File: src/rtl/pingpong_pkg.sv
// pingpong_pkg: types and constants shared by the pingpong game's counters and display.
//   CNT_W          width of the count buses (score, timers, display)
//   timer_state_t  countdown_timer FSM encoding
package pingpong_pkg;

    localparam int unsigned CNT_W = 9;

    typedef enum logic [1:0] {
        StIdle = 2'd0,
        StRun  = 2'd1,
        StHold = 2'd2
    } timer_state_t;

endpackage

File: src/rtl/countdown_timer_if.sv
// countdown_timer_if: command/status bundle between the game control FSM (master)
// and countdown_timer (slave).
//   load, load_val  master -> slave  one-cycle load strobe and the value to load
//   start, pause    master -> slave  one-cycle run/resume and freeze strobes
//   cnt_out         slave -> master  current count
//   busy, paused    slave -> master  high in RUN / HOLD
//   done            slave -> master  one-cycle pulse when the count decrements to zero
interface countdown_timer_if #(
    parameter int unsigned WIDTH = pingpong_pkg::CNT_W
);
    logic             load;
    logic [WIDTH-1:0] load_val;
    logic             start;
    logic             pause;
    logic [WIDTH-1:0] cnt_out;
    logic             busy;
    logic             paused;
    logic             done;

    modport master (
        output load, load_val, start, pause,
        input  cnt_out, busy, paused, done
    );

    modport slave (
        input  load, load_val, start, pause,
        output cnt_out, busy, paused, done
    );
endinterface

File: src/rtl/tick_prescaler.sv
// tick_prescaler: enable-gated modulo-PRESCALE counter.
//   clk_i    system clock
//   rst_n_i  synchronous reset, active HIGH (name kept from the system-level bus)
//   en_i     count enable
//   clr_i    synchronous clear, wins over en_i
//   tick_o   combinational, high while enabled at terminal count PRESCALE-1
module tick_prescaler #(
    parameter int unsigned PRESCALE = 50000
) (
    input  logic clk_i,
    input  logic rst_n_i,
    input  logic en_i,
    input  logic clr_i,
    output logic tick_o
);
    // 16 bits covers the full legal PRESCALE range of 1..65535.
    localparam logic [15:0] LastCnt = 16'(PRESCALE - 1);

    logic [15:0] pre_q;
    logic [15:0] pre_d;

    assign tick_o = en_i && (pre_q == LastCnt);

    always_comb begin
        pre_d = pre_q;
        if (clr_i) begin
            pre_d = '0;
        end else if (en_i) begin
            pre_d = tick_o ? '0 : pre_q + 16'd1;
        end
    end

    always_ff @(posedge clk_i) begin
        if (rst_n_i) begin
            pre_q <= '0;
        end else begin
            pre_q <= pre_d;
        end
    end
endmodule

File: src/rtl/countdown_timer.sv
// countdown_timer: loadable, prescaled down-counter with a single-cycle done pulse.
//   clk_i    system clock
//   rst_n_i  synchronous reset, active HIGH
//   bus      countdown_timer_if.slave: load/load_val/start/pause in,
//            cnt_out/busy/paused/done out (all registered)
// Command priority per cycle: reset > load > start > pause > prescaler tick.
module countdown_timer
    import pingpong_pkg::*;
#(
    parameter int unsigned PRESCALE = 50000,
    parameter int unsigned WIDTH    = CNT_W
) (
    input  logic                 clk_i,
    input  logic                 rst_n_i,
    countdown_timer_if.slave     bus
);
    timer_state_t     state_q;
    logic [WIDTH-1:0] cnt_q;
    logic             busy_q;
    logic             paused_q;
    logic             done_q;
    logic             tick;
    logic             pre_clr;

    // A fresh run (or any load) starts a full prescale period; resume from HOLD
    // keeps the partial period.
    assign pre_clr = bus.load || (bus.start && (state_q == StIdle));

    tick_prescaler #(
        .PRESCALE (PRESCALE)
    ) u_tick_prescaler (
        .clk_i   (clk_i),
        .rst_n_i (rst_n_i),
        .en_i    (state_q == StRun),
        .clr_i   (pre_clr),
        .tick_o  (tick)
    );

    always_ff @(posedge clk_i) begin
        if (rst_n_i) begin
            state_q  <= StIdle;
            cnt_q    <= '0;
            busy_q   <= 1'b0;
            paused_q <= 1'b0;
            done_q   <= 1'b0;
        end else begin
            done_q <= 1'b0;
            if (bus.load) begin
                cnt_q <= bus.load_val;
                // Reloading zero while running aborts silently.
                if ((state_q == StRun) && (bus.load_val == '0)) begin
                    state_q <= StIdle;
                    busy_q  <= 1'b0;
                end
            end else if (bus.start && (state_q != StRun)) begin
                // From IDLE a zero count has nothing to run; HOLD always resumes.
                if ((state_q == StHold) || (cnt_q != '0)) begin
                    state_q  <= StRun;
                    busy_q   <= 1'b1;
                    paused_q <= 1'b0;
                end
            end else if (bus.pause && (state_q == StRun)) begin
                // A tick landing on this edge is dropped.
                state_q  <= StHold;
                busy_q   <= 1'b0;
                paused_q <= 1'b1;
            end else if ((state_q == StRun) && tick) begin
                if (cnt_q == WIDTH'(1)) begin
                    cnt_q   <= '0;
                    done_q  <= 1'b1;
                    state_q <= StIdle;
                    busy_q  <= 1'b0;
                end else if (cnt_q != '0) begin
                    cnt_q <= cnt_q - WIDTH'(1);
                end
            end
        end
    end

    assign bus.cnt_out = cnt_q;
    assign bus.busy    = busy_q;
    assign bus.paused  = paused_q;
    assign bus.done    = done_q;
endmodule

File: src/flat_wrapper.sv
// flat-port wrapper written by rule: the top's interface ports become plain ports
module countdown_timer_flat import pingpong_pkg::*;
#(
    parameter int unsigned PRESCALE = 50000,
    parameter int unsigned WIDTH    = CNT_W
)
  (clk_i, rst_n_i, bus_load, bus_load_val, bus_start, bus_pause, bus_cnt_out, bus_busy, bus_paused, bus_done);
  countdown_timer_if #(.WIDTH(WIDTH)) bus_i ();
  input  logic clk_i;
  input  logic rst_n_i;
  input wire logic [$bits(bus_i.load)-1:0] bus_load;
  input wire logic [$bits(bus_i.load_val)-1:0] bus_load_val;
  input wire logic [$bits(bus_i.start)-1:0] bus_start;
  input wire logic [$bits(bus_i.pause)-1:0] bus_pause;
  output wire logic [$bits(bus_i.cnt_out)-1:0] bus_cnt_out;
  output wire logic [$bits(bus_i.busy)-1:0] bus_busy;
  output wire logic [$bits(bus_i.paused)-1:0] bus_paused;
  output wire logic [$bits(bus_i.done)-1:0] bus_done;
  assign bus_i.load = bus_load;
  assign bus_i.load_val = bus_load_val;
  assign bus_i.start = bus_start;
  assign bus_i.pause = bus_pause;
  assign bus_cnt_out = bus_i.cnt_out;
  assign bus_busy = bus_i.busy;
  assign bus_paused = bus_i.paused;
  assign bus_done = bus_i.done;
  countdown_timer #(.PRESCALE(PRESCALE), .WIDTH(WIDTH)) u_core (.clk_i(clk_i), .rst_n_i(rst_n_i), .bus(bus_i));
endmodule
File: config.mk
export PLATFORM = asap7
export DESIGN_NAME = countdown_timer_flat
export DESIGN_NICKNAME = d
export VERILOG_FILES = /design/src/rtl/pingpong_pkg.sv /design/src/rtl/countdown_timer_if.sv /design/src/rtl/tick_prescaler.sv /design/src/rtl/countdown_timer.sv /design/src/flat_wrapper.sv
export SDC_FILE = /design/constraint.sdc
export NUM_CORES = 1
export LEC_CHECK = 0
export ABC_AREA = 1
export BUFFER_PORTS_ARGS = -buffer_cell BUFx4_ASAP7_75t_R
export CORE_UTILIZATION = 35
export CORNER = BC
export CTS_BUF_LIST = BUFx4_ASAP7_75t_R BUFx8_ASAP7_75t_R
export DETAILED_ROUTE_END_ITERATION = 8
export GPL_TIMING_DRIVEN = 0
export SLEW_MARGIN = 20
export SYNTH_ARGS = -nofsm -noshare
export SYNTH_HDL_FRONTEND = slang
export SYNTH_SLANG_ARGS = --single-unit
File: constraint.sdc
# times in ps, capacitances in fF
create_clock -name clk_i -period 237 [get_ports clk_i]
set_clock_uncertainty 20 [all_clocks]
set_input_delay 47.4 -clock clk_i [delete_from_list [all_inputs] [get_ports clk_i]]
set_output_delay 47.4 -clock clk_i [all_outputs]
set_load 10 [all_outputs]
File: asap7_excerpts/config.mk
# From asap7/config.mk (excerpt)
# A value set with ?= is a default, which the design's own settings replace.
export DONT_USE_CELLS          = *x1p*_ASAP7* *xp*_ASAP7*
export DONT_USE_CELLS          += SDF* ICG*
export IO_PLACER_H             ?= M4
export IO_PLACER_V             ?= M5
export PLACE_DENSITY ?= 0.60
export MIN_ROUTING_LAYER       ?= M2
export MIN_CLK_ROUTING_LAYER   ?= M4
export MAX_ROUTING_LAYER       ?= M7
File: asap7_excerpts/tech.lef
# From asap7/lef/asap7_tech_1x_201209.lef (excerpt)
LAYER M1
  TYPE ROUTING ;
  DIRECTION VERTICAL ;
  PITCH 0.036 ;
  WIDTH 0.018 ;
END M1
LAYER M2
  TYPE ROUTING ;
  DIRECTION HORIZONTAL ;
  WIDTH 0.018 ;
  PITCH 0.045 0.036 ;
END M2
LAYER M3
  TYPE ROUTING ;
  DIRECTION VERTICAL ;
  PITCH 0.036 ;
  WIDTH 0.018 ;
END M3
LAYER M4
  TYPE ROUTING ;
  DIRECTION HORIZONTAL ;
  PITCH 0.048 ;
  WIDTH 0.024 ;
END M4
LAYER M5
  TYPE ROUTING ;
  DIRECTION VERTICAL ;
  PITCH 0.048 ;
  WIDTH 0.024 ;
END M5
LAYER M6
  TYPE ROUTING ;
  DIRECTION HORIZONTAL ;
  PITCH 0.064 ;
  WIDTH 0.032 ;
END M6
LAYER M7
  TYPE ROUTING ;
  DIRECTION VERTICAL ;
  PITCH 0.064 ;
  WIDTH 0.032 ;
  TYPE ROUTING ;
  DIRECTION VERTICAL ;
END M7
# From asap7/lef/asap7sc7p5t_28_R_1x_220121a.lef (excerpt)
SITE asap7sc7p5t
  CLASS CORE ;
  SIZE 0.054 BY 0.270 ;
END asap7sc7p5t
File: asap7_excerpts/setRC.tcl
# From asap7/setRC.tcl (excerpt)
# kohm/um and fF/um, for estimates until the routed wires are extracted.
set_layer_rc -layer M2 -resistance 4.62311E-02 -capacitance 1.84542E-01
set_layer_rc -layer M3 -resistance 3.63251E-02 -capacitance 1.53955E-01
set_layer_rc -layer M4 -resistance 2.03083E-02 -capacitance 1.89434E-01
set_layer_rc -layer M5 -resistance 1.93005E-02 -capacitance 1.71593E-01
set_layer_rc -layer M6 -resistance 1.18619E-02 -capacitance 1.76146E-01
set_layer_rc -layer M7 -resistance 1.25311E-02 -capacitance 1.47030E-01
set_wire_rc -signal -resistance 3.23151E-02 -capacitance 1.73323E-01
set_wire_rc -clock -resistance 5.13971E-02 -capacitance 1.44549E-01
File: asap7_excerpts/cells.lib
/* Parts of the Liberty data used for synthesis and timing (excerpt, values as in the source).
   Cells: for some kinds of gate, the type with the most instances after synthesis (run 1). Some
   cells of the worst setup path after synthesis (run 1) are included. Delay tables are given for
   some arcs of that path, cut to the rows and columns near its slews and loads. Units and nominal
   conditions, the same in each file, are given once. Everything else is left out. */
/* asap7/lib/NLDM/asap7sc7p5t_AO_RVT_FF_nldm_211120.lib.gz */
library (asap7sc7p5t_AO_RVT_FF_nldm_211120) {
  delay_model : table_lookup;
  capacitive_load_unit (1,ff);
  leakage_power_unit : "1pW";
  time_unit : "1ps";
  voltage_unit : "1V";
  nom_temperature : 0;
  nom_voltage : 0.77;
  operating_conditions (PVT_0P77V_0C) {
    process : 1;
    temperature : 0;
    voltage : 0.77;
  }
  lu_table_template (delay_template_7x7_x1) {
    variable_1 : input_net_transition;
    variable_2 : total_output_net_capacitance;
  }
  cell (AO21x1_ASAP7_75t_R) {
    area : 0.08748;
    pin (Y) {
      direction : output;
      function : "(A1 * A2) + (B)";
      max_capacitance : 46.08;
      timing () {
        related_pin : "A1";
        timing_sense : positive_unate;
        timing_type : combinational;
        cell_rise (delay_template_7x7_x1) {
          index_1 ("10, 20, 40");
          index_2 ("0.72, 1.44");
          values ( \
            "13.1817, 15.4555", \
            "14.6324, 16.9478", \
            "16.6418, 18.9863" \
          );
        }
      }
    }
    pin (A1) {
      direction : input;
      capacitance : 0.620008;
    }
    pin (A2) {
      direction : input;
      capacitance : 0.634173;
    }
    pin (B) {
      direction : input;
      capacitance : 0.634463;
    }
  }
}
/* asap7/lib/NLDM/asap7sc7p5t_INVBUF_RVT_FF_nldm_220122.lib.gz */
library (asap7sc7p5t_INVBUF_RVT_FF_nldm_211120) {
  lu_table_template (delay_template_7x7_x1) {
    variable_1 : input_net_transition;
    variable_2 : total_output_net_capacitance;
  }
  cell (BUFx6f_ASAP7_75t_R) {
    area : 0.1458;
    pin (Y) {
      direction : output;
      function : "A";
      max_capacitance : 184.32;
      timing () {
        related_pin : "A";
        timing_sense : positive_unate;
        timing_type : combinational;
        cell_rise (delay_template_7x7_x1) {
          index_1 ("20, 40, 80");
          index_2 ("11.52, 23.04");
          values ( \
            "19.9247, 25.3504", \
            "23.5191, 28.9429", \
            "28.2278, 33.6601" \
          );
        }
      }
    }
    pin (A) {
      direction : input;
      capacitance : 1.33316;
    }
  }
  cell (INVx1_ASAP7_75t_R) {
    area : 0.04374;
    leakage_power () {
      value : 32.6162;
    }
    pin (Y) {
      direction : output;
      function : "!A";
      max_capacitance : 46.08;
      timing () {
        related_pin : "A";
        timing_sense : negative_unate;
        timing_type : combinational;
        cell_fall (delay_template_7x7_x1) {
          index_1 ("20, 40");
          index_2 ("5.76, 11.52");
          values ( \
            "21.2492, 34.4354", \
            "27.2499, 40.9069" \
          );
        }
      }
    }
    pin (A) {
      direction : input;
      capacitance : 0.683716;
    }
  }
}
/* asap7/lib/NLDM/asap7sc7p5t_SIMPLE_RVT_FF_nldm_211120.lib.gz */
library (asap7sc7p5t_SIMPLE_RVT_FF_nldm_250407) {
  lu_table_template (delay_template_7x7) {
    variable_1 : input_net_transition;
    variable_2 : total_output_net_capacitance;
  }
  cell (AND3x1_ASAP7_75t_R) {
    area : 0.08748;
    pin (Y) {
      direction : output;
      function : "(A * B * C)";
      max_capacitance : 46.08;
      timing () {
        related_pin : "A";
        timing_sense : positive_unate;
        timing_type : combinational;
        cell_rise (delay_template_7x7) {
          index_1 ("10, 20");
          index_2 ("1.44, 2.88");
          values ( \
            "19.9042, 24.3472", \
            "22.4517, 26.9087" \
          );
        }
      }
    }
    pin (A) {
      direction : input;
      capacitance : 0.653322;
    }
    pin (B) {
      direction : input;
      capacitance : 0.612447;
    }
    pin (C) {
      direction : input;
      capacitance : 0.645417;
    }
  }
  cell (NAND2x1_ASAP7_75t_R) {
    area : 0.08748;
    cell_leakage_power : 73.0228;
    leakage_power () {
      value : 73.0228;
    }
    pin (Y) {
      direction : output;
      function : "(!A) + (!B)";
      max_capacitance : 46.08;
    }
    pin (A) {
      direction : input;
      capacitance : 1.07898;
    }
    pin (B) {
      direction : input;
      capacitance : 1.08055;
    }
  }
  cell (NOR2x1_ASAP7_75t_R) {
    area : 0.08748;
    cell_leakage_power : 45.8729;
    leakage_power () {
      value : 45.8729;
    }
    pin (Y) {
      direction : output;
      function : "(!A * !B)";
      max_capacitance : 46.08;
      timing () {
        related_pin : "B";
        timing_sense : negative_unate;
        timing_type : combinational;
        cell_rise (delay_template_7x7) {
          index_1 ("40, 80, 160");
          index_2 ("0.72, 1.44, 2.88");
          values ( \
            "11.4874, 15.1058, 20.9371", \
            "14.5919, 19.3293, 27.0275", \
            "18.7822, 24.9336, 34.8863" \
          );
        }
      }
    }
    pin (A) {
      direction : input;
      capacitance : 1.08944;
    }
    pin (B) {
      direction : input;
      capacitance : 1.10419;
    }
  }
}
/* asap7/lib/NLDM/asap7sc7p5t_SEQ_RVT_FF_nldm_220123.lib */
library (asap7sc7p5t_SEQ_RVT_FF_nldm_220123) {
  lu_table_template (delay_template_7x7) {
    variable_1 : input_net_transition;
    variable_2 : total_output_net_capacitance;
  }
  cell (DFFHQNx1_ASAP7_75t_R) {
    area : 0.2916;
    leakage_power () {
      value : 150.698;
    }
    pin (QN) {
      direction : output;
      function : "IQN";
      max_capacitance : 46.08;
      timing () {
        related_pin : "CLK";
        timing_sense : non_unate;
        timing_type : rising_edge;
        cell_rise (delay_template_7x7) {
          index_1 ("5, 10");
          index_2 ("2.88, 5.76, 11.52");
          values ( \
            "42.5329, 51.6495, 67.6078", \
            "44.0722, 53.2093, 69.1807" \
          );
        }
      }
    }
    pin (CLK) {
      direction : input;
      capacitance : 0.52201;
    }
    pin (D) {
      direction : input;
      capacitance : 0.62135;
    }
    ff (IQN,IQNN) {
      clocked_on : "CLK";
      next_state : "!D";
    }
  }
}
# Word-level counts from Yosys, hierarchy flattened
# Cells that the tools add are included.
totals:
  ff_bits: 30
  latch_bits: 0
  ramBits: 0
  rom_bits: 0
  output_inout_bits: 12
  n_memories: 0
op_classes:
  add_sub_neg: 2
  mul: 0
  div: 0
  n_lt_le_gt_ge: 0
  eq_ne: 10
  n_shift: 0
  mux: 25
  bitwise: 2
  reduce_logical: 21
op_table:
  columns: ["cell", "count"]
  rows:
  - ["$mux 9", 6]
  - ["$add 16x1->16 const B", 1]
  - ["$eq 16x16->1 const B", 1]
  - ["$mux 16", 1]
  - ["$mux 2", 7]
  - ["$mux 1", 11]
  - ["$eq 9x1->1 const B", 1]
  - ["$logic_not 9->1", 1]
  - ["$reduce_bool 9->1", 1]
  - ["$sub 9x1->9 const B", 1]
  - ["$reduce_and 4->1", 2]
  - ["$reduce_bool 4->1", 2]
  - ["$logic_and 1x1->1", 6]
  - ["$ne 2x2->1 const B", 3]
  - ["$reduce_or 5->1", 1]
  - ["$ne 2x1->1 const B", 2]
  - ["$reduce_bool 2->1", 2]
  - ["$ne 3x3->1 const B", 1]
  - ["$reduce_and 3->1", 1]
  - ["$reduce_bool 3->1", 1]
  - ["$eq 2x1->1 const B", 1]
  - ["$eq 2x2->1 const B", 1]
  - ["$logic_not 2->1", 1]
  - ["$logic_or 1x1->1", 2]
  - ["other kinds (2)", 3]

# Logic depth before layout (Yosys ltp)
# Gate-level depths: netlist (run 1).
logic_depth:
  word_depth: 7
  mapped_depth: 9
  ltp_nobuf: 9

# Modules after synthesis
# Synthesis (run 1) repeated with hierarchy kept, for this count alone.
unflattened:
  cells_unflattened: 264
  hier_area_um2: 31.478
by_module_without_submodules:
  columns: ["module", "n_inst", "cells_per_inst", "area_each_um2", "seq_area_each_um2"]
  rows:
  - ["tick_prescaler", 1, 124, 15.863, 4.666]
  - ["countdown_timer", 1, 140, 15.615, 3.791]

# Least setup slack after synthesis (run 1)
# No wires, ideal clock.
synth_timing:
  path_type: "reg-to-reg"
  start: "register u_core.cnt_q[3] (netlist: u_core.bus.cnt_out[3])"
  end: "register u_core.cnt_q[2] (netlist: u_core.bus.cnt_out[2])"
  setup_time_ps: 11.6
  arrival_time_ps: 196.8
  t_required_ps: 205.4
  setup_slack_ps: 8.6
  stages_incl_launch_ff: 9
  path_buffers: 1
  period_less_slack_ps: 228.4
  cell_sequence: "DFFHQNx1 > INVx1 > NOR2x1 > AND3x1 > AOI21x1 > AOI21x1 > BUFx6f > AO21x1 > AOI21x1"
synth_via:
  elab_chain_cells: 6
  elab_cells_between_ends: 9
synth_lines:
  columns: ["element", "line", "text"]
  rows:
  - ["from (decl)", "countdown_timer.sv:18", "logic [WIDTH-1:0] cnt_q;"]
  - ["from (signal assigned)", "countdown_timer.sv:49", "cnt_q <= bus.load_val;"]
  - ["from (signal assigned)", "countdown_timer.sv:74", "cnt_q <= cnt_q - WIDTH'(1);"]
  - ["$eq 9x1->1", "countdown_timer.sv:68", "if (cnt_q == WIDTH'(1)) begin"]
  - ["$mux 9", "countdown_timer.sv:68", null]
  - ["$mux 9", "countdown_timer.sv:67", "end else if ((state_q == StRun) && tick) begin"]
  - ["$mux 9", "countdown_timer.sv:62", "end else if (bus.pause && (state_q == StRun)) begin"]
  - ["$mux 9", "countdown_timer.sv:55", "end else if (bus.start && (state_q != StRun)) begin"]
  - ["$mux 9", "countdown_timer.sv:48", "if (bus.load) begin"]
# Parallel ways exist; a longest one is shown, timed or not. The select of a mux whose other input is x is not followed.
# A chain may end at the register's enable or synchronous reset.

# Worst setup path after layout (run 1)
layout_timing:
  start: "register u_core.state_q[0]"
  end: "register u_core.u_tick_prescaler.pre_q[13]"
layout_via:
  elab_chain_cells: 4
  elab_cells_between_ends: 7
layout_lines:
  columns: ["element", "line", "text"]
  rows:
  - ["from (decl)", "countdown_timer.sv:17", "timer_state_t state_q;"]
  - ["from (signal assigned)", "countdown_timer.sv:41", "state_q <= StIdle;"]
  - ["from (signal assigned)", "countdown_timer.sv:52", "state_q <= StIdle;"]
  - ["from (signal assigned)", "countdown_timer.sv:58", "state_q <= StRun;"]
  - ["$logic_not 2->1", "countdown_timer.sv:27", "assign pre_clr = bus.load || (bus.start && (state_q == StIdle));"]
  - ["$logic_and 1x1->1", "countdown_timer.sv:27", null]
  - ["$logic_or 1x1->1", "countdown_timer.sv:27", null]
  - ["$reduce_or 2->1 (no line)", null, null]
  - ["to (signal assigned)", "tick_prescaler.sv:37", "pre_q <= pre_d;"]
  - ["to (decl)", "tick_prescaler.sv:19", "logic [15:0] pre_q;"]
# Parallel ways exist; a longest one is shown, timed or not.

# Use of the excerpt's cells after synthesis (run 1)
synth_cells_by_type:
  columns: ["cell", "count", "total_area_um2"]
  rows:
  - ["INVx1", 35, 1.531]
  - ["DFFHQNx1", 29, 8.456]
  - ["NOR2x1", 25, 2.187]
  - ["NAND2x1", 22, 1.925]
  - ["AO21x1", 21, 1.837]
  - ["AND3x1", 11, 0.962]
  - ["BUFx6f", 2, 0.292]
  - ["other types (24)", 97, 12.101]
  - ["total", 242, 29.291]

# Slew, load and delay along the worst setup path after synthesis (run 1)
# No wires, ideal clock.
synth_launch:
  path_type: "reg-to-reg"
  launch_clock_arrival_ps: 0.0
synth_path_arcs:
  columns: ["cell", "arc", "edges", "input_slew_ps", "fanout", "output_load_fF", "cell_delay_ps"]
  rows:
  - ["DFFHQNx1", "CLK to QN", "rise to rise", 0.0, 4, 3.02, 41.4]
  - ["INVx1", "A to Y", "rise to fall", 26.7, 2, 11.10, 35.6]
  - ["NOR2x1", "B to Y", "fall to rise", 57.0, 1, 0.65, 12.4]
  - ["AND3x1", "A to Y", "rise to rise", 16.6, 2, 2.30, 24.2]
  - ["AOI21x1", "A1 to Y", "rise to fall", 18.4, 2, 1.77, 12.1]
  - ["AOI21x1", "A2 to Y", "fall to rise", 15.2, 9, 6.29, 24.3]
  - ["BUFx6f", "A to Y", "rise to rise", 41.6, 10, 13.33, 24.6]
  - ["AO21x1", "A1 to Y", "rise to rise", 17.5, 1, 1.09, 15.5]
  - ["AOI21x1", "A2 to Y", "rise to fall", 10.1, 1, 0.62, 6.7]
synth_capture:
  arrival_time_ps: 196.8
  t_required_ps: 205.4
  setup_slack_ps: 8.6

==> metrics.md, run 1 <==
| Metric | Value |
|---|---|
| Total placed cells including tap cells | 331 |
| Post-synth top cells | INVx1 (35), DFFHQNx1 (29), NOR2x1 (25) |
| Max-slew headroom at the worst pin | 80.8% |
| Syn_area_per_cell | 0.121 µm² |
| First-pass GRT wire length | 881 µm |
| Pin count of the biggest net entering global routing | 11 |
| Die span in y | 11.1 µm |
| Number of maximum-capacitance violations | 0 |
| Area of the core | 80.8 µm² |
| Fill cell total of the finished layout | 438 |
| Maximum operating frequency | 4430 MHz |
| Post-detailed-route count of antenna-violating nets | 0 |
| Startpoint kind of the worst setup timing path | flip-flop |
| Worst path cell trace | INVx4 > NAND2x2 > NOR2x1 > NAND2x2 > NOR2x1 > NAND2x1 > INVx1 > AO21x1 > AOI21x1 |
| First-pass detailed-route iteration total | 4 |
| Area of the mapped netlist | 29.3 µm² |
| Max Fanout on Critical Path | 5 |
| Sequential-to-total area share from yosys stat | 28.9% |
| Final Hold Viols | 0 |
| Ratio of cells with drive above 1 in the final layout | 25.8% |
| Cell at the slowest stage of the critical path | DFFHQNx1 |
| Slack of the worst reg-to-reg path | 11 ps |
| Cell type with the largest total area after synthesis | DFFHQNx1 |
| Number of DRC violations after detailed routing | 0 |
| Time the final worst path needs with I/O delays and setup | 226 ps |
| Effective utilization at floorplan | 36.2% |
| Worst Setup End Kind | flip-flop |
| GRT Residual Overflow | 0 |
| Cells taking the most area after synthesis | DFFHQNx1 (29%), AOI21x1 (8.4%), NAND3x1 (7.7%), NOR2x1 (7.5%), NAND2x1 (6.6%) |
| Most repeated cell in the gate-level netlist after synthesis | INVx1 |
| Setup total negative slack | 0 ps |
| Global-route usage over all layers | 5.52% |
| Number of nets in the synthesized netlist | 256 |
| Master cell of the clock root buffer | BUFx4 |
| Die span in x | 11.1 µm |
| Number of buffers inserted during clock tree synthesis | 5 |
| Number of top-level pins | 26 |
| Final period utilization | 95.3% |
| Antenna Diode Count | 0 |
| WL per Instance | 1.56 µm |
| Count of state elements after synthesis | 29 |
| Clock edge transition at the registers on the reported setup and hold paths | 14 ps |
| Share of the core filled with cells in the final layout | 42.8% |
| CP Class | reg -> reg |
| Vias after detailed routing | 2010 |
| HPWL after detailed placement | 409 µm |
| Cell leakage power | 20.1 nW |
| Number of max-slew violations in the final report | 0 |
| Worst-case clock buffer depth | 2 |
| Total routed wirelength | 532 µm |
| Number of H-tree levels | 2 |
| CTS tree | done |
| Share of flip-flops with an asynchronous set or reset | 0% |
| Worst Hold Path Cells | 3 |
| TritonCTS Sinks | 29 |
| Post-detailed-placement cell area | 33.6 µm² |
| Row cnt | 33 |
| Syn-to-layout area delta | 18.2% |
| Status | finished, final reports clean |
| Unrepaired setup endpoints after global routing | false |
| Biggest cell delay along the critical path | 49 ps |
| Kind of path behind the tightest hold check | in -> reg |
| Post-layout net count | 289 |
| Input/output buffers | 23 |
| Area enclosed by the die boundary | 124 µm² |
| Pre-CTS setup slack | -1.45 ps |
| Unique masters post-synth | 31 |
| Power density cells | 16500 nW/µm² |
| Non-Filler Cell Area, Final | 34.6 µm² |
| Final setup violating endpoints | 0 |
| Number of global-route vias before repair | 1912 |
| Worst-case vdd ir drop | 3.21 mV |
| Gate count of the mapped netlist | 242 |
| Number of warnings issued by yosys | 1 |
| Depth of the worst register-to-register path | 9 |
| Final hold slack | 10.7 ps |
| RD Place Congestion | 0.540 |
| Number of vias per cell | 5.89 |
| Post-route total power | 0.569 mW |
| Predominant post-synthesis flop cell | DFFHQNx1 |
| Detailed router's first-iteration violation count | 69 |
| Transition time of the tightest slew-check pin | 61.4 ps |
| Data arrival at the endpoint of the critical path | 237 ps |
| Portion of synthesized cell area occupied by the leading cell type | 28.9% |
| Later-pin clock latency in the skew report | 40 ps |
| Final cell count without fillers | 341 |
| Final critical-path setup slack | 11.1 ps |
| Data required time at the worst endpoint | 248 ps |
state kept, by name, summed over array words and instances (netlist names):
signal                         count
u_core.u_tick_prescaler.pre_q     16
u_core.bus.cnt_out                 9
u_core.state_q                     2
u_core.bus.done                    1
u_core.bus.paused                  1
per-layer routing:
metal	global-route usage [%]	routed length, µm	vias to the layer above
M1	-	-	856
M2	13.0	238	1072
M3	10.8	254	66
M4	1.83	31	16
M5	1.09	8	0
M6	0	0	0
M7	0	0	-
path summary, 6_finish.rpt:
| kind | to | from |
|---|---|---|
| setup reg to reg | u_core.u_tick_prescaler.pre_q[13] | u_core.state_q[0] |
| hold / removal | u_core.bus.cnt_out[3] | rst_n_i |
| hold reg to reg | u_core.u_tick_prescaler.pre_q[13] | u_core.u_tick_prescaler.pre_q[13] |
| setup / recovery | u_core.u_tick_prescaler.pre_q[13] | u_core.state_q[0] |
layout by cell type, fill, tap and decap left out, types with 2 or more instances in the layout:
master and n:
INVx1 35, BUFx4 29, DFFHQNx1 28, NOR2x1 25, NAND2x1 22, AOI21x1 21
AO21x1 21, NAND3x1 14, OAI21x1 13, AND3x1 11, AND2x2 8, NOR3x1 7
NAND2x2 5, OA21x2 5, BUFx2 4, BUFx3 3, XOR2x2 3, NOR2x2 2
BUFx6f 2, OR4x1 2, AOI211x1 2
worst max-delay path, delay by kind of cell (launching register included):
kind / cells / cell delay, ps
AO/OA/AOI/OAI: 2 / 29
buffers and inverters: 2 / 24
flip-flops: 1 / 49
AND/OR/NAND/NOR: 5 / 93
cell families after synthesis:
family / Yosys count / share of synthesized area (%)
AO/OA/AOI/OAI: 64 / 23.6
XOR/XNOR: 4 / 2.19
buffers and inverters: 44 / 8.01
flip-flops: 29 / 28.9
AND/OR/NAND/NOR: 101 / 37.3
what timing repair did:
item / 4_1_cts / 5_1_grt
gates resized for setup: 1 / 0
pin swaps: 0 / 1
endpoints found under the setup margin: 2 / 9
setup buffers: 0 / 2
endpoints found under the hold margin: 2 / 0
hold buffers: 1 / 0
power by group:
part | internal (mW) | switching [mW] | total (mW)
clock network | 0.0792 | 0.0629 | 0.142
registers | 0.199 | 0.0124 | 0.211
logic | 0.0847 | 0.132 | 0.216
total | 0.363 | 0.207 | 0.569
layout make-up:
type | count | area (µm²) | share of cell area [%]
clock buffer | 7 | 0.787 | 2.27
timing repair buffer | 26 | 2.60 | 7.50
buffer | 6 | 0.598 | 1.73
inverter | 38 | 1.75 | 5.05
tap | 66 | 1.92 | 5.56
multi-input combinational | 169 | 18.5 | 53.4
sequential | 29 | 8.47 | 24.5
Note: power is estimated with default switching activity, not from simulation.
==> run 2: changes to the inputs <==
BUFFER_PORTS_ARGS = -buffer_cell BUFx2_ASAP7_75t_R   (was -buffer_cell BUFx4_ASAP7_75t_R)
HOLD_SLACK_MARGIN = 8.0   (was default)
==> run 2 against run 1 <==
Effect of this change: power shrank 1.3%; core utilization shrank 0.83 points; highest routed layer unchanged; routed wire length is the same; cell count is the same; via count shrank 0.45%; fmax shrank 0.39%; largest cell class unchanged; critical path type unchanged.
==> metrics.md, run 2 (same netlist as run 1, synthesis figures left out) <==
| Metric | Value |
|---|---|
| Number of global-route vias before repair | 1981 (+3.6%) |
| Final setup violating endpoints | 0 (unchanged) |
| HPWL after detailed placement | 415 µm (+1.4%) |
| Wire length on M3 | 257 µm (+1.2%) |
| Post-route total power | 0.562 mW (-1.3%) |
| Max Fanout on Critical Path | 10 (+5) |
| Effective utilization at floorplan | 36.2% (unchanged) |
| Transition time of the tightest slew-check pin | 61.3 ps (-0.143 ps) |
| Worst-case clock buffer depth | 2 (unchanged) |
| Area of the core | 80.8 µm² (unchanged) |
| Launching element of the worst setup path | u_core.state_q[0] |
| Status | finished, final reports clean |
| Worst-case vdd ir drop | 3.10 mV (-3.6%) |
| Register containing the most flip-flops in the final layout | u_core.u_tick_prescaler.pre_q |
| Source of the worst register-to-register timing path | u_core.state_q[0] |
| Input/output buffers | 23 (unchanged) |
| Syn-to-layout area delta | 15.9% |
| Power density cells | 16600 nW/µm² (+0.61%) |
| Routed length on M4 | 29 µm (-6.5%) |
| Number of DRC violations after detailed routing | 0 (unchanged) |
| Die span in y | 11.1 µm (unchanged) |
| Area enclosed by the die boundary | 124 µm² (unchanged) |
| TritonCTS Sinks | 29 (unchanged) |
| Detailed router's first-iteration violation count | 54 (-22%) |
| Clock edge transition at the registers on the reported setup and hold paths | 15 ps (about the same) |
| Number of vias per cell | 5.87 (-0.45%) |
| First-pass detailed-route iteration total | 3 (-1) |
| Total routed wirelength | 532 µm (unchanged) |
| Critical hold path startpoint | rst_n_i |
| Number of max-slew violations in the final report | 0 (unchanged) |
| Worst Setup End Kind | flip-flop |
| Final hold slack | 10.4 ps (-0.376 ps) |
| Ratio of cells with drive above 1 in the final layout | 25.8% (unchanged) |
| Post-detailed-route count of antenna-violating nets | 0 (unchanged) |
| Final Hold Viols | 0 (unchanged) |
| Final period utilization | 95.7% (+0.37 points) |
| Max-slew headroom at the worst pin | 80.8% (about the same) |
| Vias after detailed routing | 2001 (-0.45%) |
| Pin count of the biggest net entering global routing | 11 (unchanged) |
| Antenna Diode Count | 0 (unchanged) |
| Worst Hold Path Cells | 3 (unchanged) |
| Time the final worst path needs with I/O delays and setup | 227 ps (+0.881 ps) |
| Maximum operating frequency | 4410 MHz (-0.39%) |
| M2 routed wirelength after detailed routing | 232 µm (-2.5%) |
| Number of buffers inserted during clock tree synthesis | 5 (unchanged) |
| Data arrival at the endpoint of the critical path | 235 ps (-2 ps) |
| Cell leakage power | 19.4 nW (-3.7%) |
| First-pass GRT wire length | 882 µm (+0.11%) |
| Post-layout net count | 289 (unchanged) |
| Global-route usage over all layers | 5.49% (-0.029 points) |
| Number of top-level pins | 26 (unchanged) |
| WL per Instance | 1.56 µm (unchanged) |
| Row cnt | 33 (unchanged) |
| Die span in x | 11.1 µm (unchanged) |
| Commonest non-fill, non-tap cells in the layout | INVx1 (35), DFFHQNx1 (28), BUFx2 (27) |
| RD Place Congestion | 0.540 (+0.13%) |
| GRT Residual Overflow | 0 (unchanged) |
| Kind of path behind the tightest hold check | in -> reg |
| Most common library cell in the layout ignoring fill and taps | INVx1 |
| CP Class | reg -> reg |
| Number of maximum-capacitance violations | 0 (unchanged) |
| Max FFs per register | 16 (unchanged) |
| CTS tree | done |
| Startpoint kind of the worst setup timing path | flip-flop |
| Later-pin clock latency in the skew report | 40 ps (about the same) |
| Number of H-tree levels | 2 (unchanged) |
| Unrepaired setup endpoints after global routing | false |
| Depth of the worst register-to-register path | 8 (-1) |
| Master cell of the clock root buffer | BUFx4 |
| Data required time at the worst endpoint | 246 ps (-3 ps) |
[run 2: area by class of cell]
cell class	count	area [µm²]
multi-input combinational	169	18.5
inverter	38	1.75
buffer	6	0.598
timing repair buffer	26	1.92
clock buffer	7	0.787
tap	66	1.92
sequential	29	8.47
fill	422	46.9
[run 2: metrics by stage]
stage                     std cells  TNS, ps  utilization, %  worst slack, ps  cell area [µm²]
final                           341        0            42.0             10.2             33.9
after global routing            341        0            42.0            0.277             33.9
after CTS                       339        0            41.8             3.35             33.8
after detailed placement        331    -1.17            40.7            -1.17             32.9
after global placement          331    -1.66            40.7            -1.65             32.9
after floorplan                 242        0               -             8.57             29.3
[run 2: worst max-delay path, stage by stage (launching register included)]
cell and delay, ps:
DFFHQNx1 49, INVx4 13, NAND2x2 18, INVx3 14, NAND3x1 17, OAI21x1 26, BUFx6f 28, AO21x1 18
AOI21x1 9
[run 2: where the power goes]
part | total [mW] | switching (mW) | internal [mW]
sequential | 0.211 | 0.0124 | 0.199
clock | 0.142 | 0.0632 | 0.0792
combinational | 0.208 | 0.131 | 0.0770
total | 0.562 | 0.207 | 0.355
[run 2: worst paths after layout]
check                                                         end  slack (ps)
worst max register to register              u_core.bus.cnt_out[2]          10
worst max-delay path                        u_core.bus.cnt_out[2]          10
worst min register to register  u_core.u_tick_prescaler.pre_q[13]          20
worst min-delay path                        u_core.bus.cnt_out[3]          10
[run 2: timing repair]
item | CTS | global route
setup buffers | 0 | 2
gates resized for setup | 1 | 0
pin swaps | 0 | 1
hold endpoints to repair | 2 | 0
hold buffers | 1 | 0
setup endpoints to repair | 1 | 9
[run 2: per-layer routing]
metal / track usage [%] / vias to the layer above / part of all wire (%)
M5: 1.49 / 0 / 2.3
M4: 1.73 / 18 / 5.5
M2: 12.4 / 1071 / 44
M7: 0 / - / 0
M1: - / 856 / -
M6: 0 / 0 / 0
M3: 10.9 / 56 / 48
==> run 3: changes to the inputs <==
SYNTH_HIERARCHICAL = 1   (was default)
SYNTH_MINIMUM_KEEP_SIZE = 0   (was default)
==> run 3 against run 2 <==
Effect of this change: register-to-register slack worse by 5 ps; routed wire length is 4.5% higher; power is 20% lower; count of clock-buffer cells in the layout is 1 higher; sequential share of layout area is 2.5 points lower; fmax is 2.0% lower; via count is 7.3% higher; global-route usage is 0.065 points lower; non-clock buffer count is 17 higher; final area is 12% higher; synthesized cell count is 9.1% higher; critical path type unchanged; largest cell class unchanged.
==> metrics.md, run 3 <==
| Metric | Value |
|---|---|
| Portion of synthesized cell area occupied by the leading cell type | 26.9% (-2.0 points) |
| Maximum operating frequency | 4320 MHz (-2.0%) |
| Share of flip-flops with an asynchronous set or reset | 0% (unchanged) |
| Vias after detailed routing | 2148 (+7.3%) |
| Post-synthesis adder-cell area fraction | 0% (unchanged) |
| Input/output buffers | 24 (+4.3%) |
| Later-pin clock latency in the skew report | 41 ps (about the same) |
| Data arrival at the endpoint of the critical path | 245 ps (+10 ps) |
| Non-Filler Cell Area, Final | 38.1 µm² (+12%) |
| Most repeated cell in the gate-level netlist after synthesis | NOR2x1 |
| Share of the core filled with cells in the final layout | 43.9% (+1.9 points) |
| Max-slew headroom at the worst pin | 82.3% (+1.5 points) |
| Number of vias per cell | 5.59 (-4.7%) |
| First-pass GRT wire length | 935 µm (+6.0%) |
| Effective utilization at floorplan | 36.3% (+0.049 points) |
| Syn_area_per_cell | 0.119 µm² (-1.5%) |
| Row cnt | 34 (+3.0%) |
| Number of stages on the worst setup path | 11 (+3) |
| Max Fanout on Critical Path | 8 (-2) |
| Most common library cell in the layout ignoring fill and taps | NOR2x1 |
| Predominant post-synthesis flop cell | DFFHQNx1 |
| Parity-gate share of the synthesized area counting xor and xnor cells | 1.07% (-1.1 points) |
| Cell class contributing the biggest share of worst-path delay | simple AND/OR/NAND/NOR gates |
| Number of top-level pins | 26 (unchanged) |
| Post-detailed-route count of antenna-violating nets | 0 (unchanged) |
| Unique masters post-synth | 33 (+6.5%) |
| RD Place Congestion | 0.523 (-3.2%) |
| Pin count of the biggest net entering global routing | 11 (unchanged) |
| Fill cell total of the finished layout | 449 (+6.4%) |
| Post-synthesis compound-gate area fraction | 19.0% (-4.6 points) |
| Kind of path behind the tightest hold check | in -> reg |
| Gate count of the mapped netlist | 264 (+9.1%) |
| Global-route usage over all layers | 5.43% (-0.065 points) |
| Die span in x | 11.5 µm (+3.0%) |
| Number of nets in the synthesized netlist | 278 (+8.6%) |
| TritonCTS Sinks | 29 (unchanged) |
| Worst-case clock buffer depth | 2 (unchanged) |
| Final setup violating endpoints | 0 (unchanged) |
| M2 routed wirelength after detailed routing | 231 µm (-0.43%) |
| Worst-case vdd ir drop | 2.15 mV (-31%) |
| Data required time at the worst endpoint | 250 ps (+5 ps) |
| Commonest non-fill, non-tap cells in the layout | NOR2x1 (43), INVx1 (37), NAND2x1 (33) |
| Worst Setup End Kind | flip-flop |
| Largest family of logic cells by synthesized area | simple AND/OR/NAND/NOR gates |
| Area of the core | 86.8 µm² (+7.3%) |
| Clock edge transition at the registers on the reported setup and hold paths | 14 ps (about the same) |
| Count of state elements after synthesis | 29 (unchanged) |
| Ratio of cells with drive above 1 in the final layout | 34.5% (+8.7 points) |
| GRT Residual Overflow | 0 (unchanged) |
| Post-route total power | 0.449 mW (-20%) |
| Number of max-slew violations in the final report | 0 (unchanged) |
| Post-layout net count | 329 (+14%) |
| Syn-to-layout area delta | 21.0% |
| Worst path cell trace | INVx3 > NOR2x2 > AND3x4 > NAND2x2 > NOR2x1 > AND3x1 > NAND2x2 > NAND2x2 > INVx4 > AO21x2 > NOR2x2 |
| Number of buffers inserted during clock tree synthesis | 5 (unchanged) |
| Number of maximum-capacitance violations | 0 (unchanged) |
| Routed length on M4 | 25 µm (-14%) |
| Most common cell on crit path | NAND2x2 |
| Area of the mapped netlist | 31.5 µm² (+7.5%) |
| Setup total negative slack | 0 ps (unchanged) |
| Master cell of the clock root buffer | BUFx4 |
| Number of H-tree levels | 2 (unchanged) |
| WL per Instance | 1.45 µm (-7.2%) |
| Biggest cell delay along the critical path | 45 ps (-3 ps) |
| HPWL after detailed placement | 441 µm (+6.4%) |
| Register containing the most flip-flops in the final layout | u_core/u_tick_prescaler/pre_q |
| Number of warnings issued by yosys | 34 (+33) |
| CP Class | reg -> reg |
| Final period utilization | 97.7% (+2.0 points) |
| Transition time of the tightest slew-check pin | 56.6 ps (-4.68 ps) |
| Number of DRC violations after detailed routing | 0 (unchanged) |
| Worst Hold Path Cells | 3 (unchanged) |
| Post-synth top cells | NOR2x1 (44), INVx1 (37), NAND2x1 (34) |
| First-pass detailed-route iteration total | 2 (-1) |
| Time the final worst path needs with I/O delays and setup | 231 ps (+4.64 ps) |
| Startpoint kind of the worst setup timing path | flip-flop |
| Max FFs per register | 16 (unchanged) |
| Die span in y | 11.5 µm (+3.0%) |
| Status | finished, final reports clean |
| Detailed router's first-iteration violation count | 31 (-43%) |
| Cell at the slowest stage of the critical path | DFFHQNx2 |
| Wire length on M3 | 276 µm (+7.4%) |
| Area enclosed by the die boundary | 132 µm² (+6.1%) |
| Cell leakage power | 22.6 nW (+17%) |
| Simple logic cell fraction of the synthesized area | 45.1% (+7.8 points) |
| Depth of the worst register-to-register path | 11 (+3) |
| Power density cells | 11800 nW/µm² (-29%) |
| Sequential-to-total area share from yosys stat | 26.9% (-2.0 points) |
| Number of global-route vias before repair | 2135 (+7.8%) |
| Final Hold Viols | 0 (unchanged) |
| Buffers & Inverters on Critical Path | 2 (-1) |
| Cell type with the largest total area after synthesis | DFFHQNx1 |
| Total routed wirelength | 556 µm (+4.5%) |
| Antenna Diode Count | 0 (unchanged) |
| Final hold slack | 7.98 ps (-2.38 ps) |
| Cells taking the most area after synthesis | DFFHQNx1 (27%), NOR2x1 (12%), NAND2x1 (9.4%), AOI21x1 (5.6%), INVx1 (5.1%) |
| CTS tree | done |
| Post-detailed-placement cell area | 35.2 µm² (+7.1%) |
-- run 3: cell count changes after synthesis, sizes merged, moves of 4 or more --
cell	previous run	this run
AOI21	21	15
AO21	21	15
NOR2	27	55
NAND2	27	40
INV	38	42
AND3	11	6
-- run 3: cell type report --
cell class | instances | area (µm²) | area share, %
multi-input cells | 188 | 20.7 | 54.5
flip-flops and latches | 29 | 8.54 | 22.4
repair buffers | 44 | 3.48 | 9.15
inverters | 42 | 2.01 | 5.28
well taps | 68 | 1.98 | 5.20
clock buffers | 8 | 0.816 | 2.14
plain buffers | 5 | 0.510 | 1.34
-- run 3: tightest hold or removal path, cell delays in order --
cell,delay (ps)
BUFx2,11
INVx1,8
AND4x1,13
-- run 3: kinds of logic after synthesis --
| logic type | after synthesis |
|---|---|
| xor+xnor | 2 |
| buf+inv | 47 |
| simple gates | 134 |
| compound gates | 52 |
| flops | 29 |
-- run 3: through the flow --
stage	setup slack (ps)	instances
2_1_floorplan	-11.8	264
3_3_place_gp	-28.7	356
3_5_place_dp	-30.0	356
4_1_cts	0.00167	370
5_1_grt	-0.0733	384
6_report	5.54	384
-- run 3: per-layer routing --
metal / GRT usage, % / share of wire [%] / vias up
M2: 12.0 / 42 / 1131
M6: 0 / 0 / 0
M5: 2.11 / 4.0 / 0
M4: 1.47 / 4.5 / 26
M3: 10.8 / 50 / 57
M1: - / - / 934
M7: 0 / 0 / -
-- run 3: path summary, 6_finish.rpt --
check                                    startpoint                           endpoint  slack [ps]
setup reg to reg                  u_core/state_q[1]              u_core/bus.cnt_out[4]           6
hold reg to reg   u_core/u_tick_prescaler/pre_q[12]  u_core/u_tick_prescaler/pre_q[12]          19
hold / removal                            bus_pause                    u_core/bus.done           8
setup / recovery                  u_core/state_q[1]              u_core/bus.cnt_out[4]           6
-- run 3: what timing repair did --
item / in CTS / in global routing
endpoints found under the setup margin: 10 / 4
pin swaps: 2 / 3
setup buffers: 5 / 14
gates resized for setup: 4 / 5
hold buffers: 1 / 0
endpoints found under the hold margin: 1 / 0
-- run 3: power by group --
| part | total, mW | internal, mW | switching [mW] |
|---|---|---|---|
| combinational | 0.106 | 0.0369 | 0.0694 |
| clock | 0.146 | 0.0801 | 0.0655 |
| sequential | 0.198 | 0.191 | 0.00690 |
| total | 0.449 | 0.308 | 0.142 |
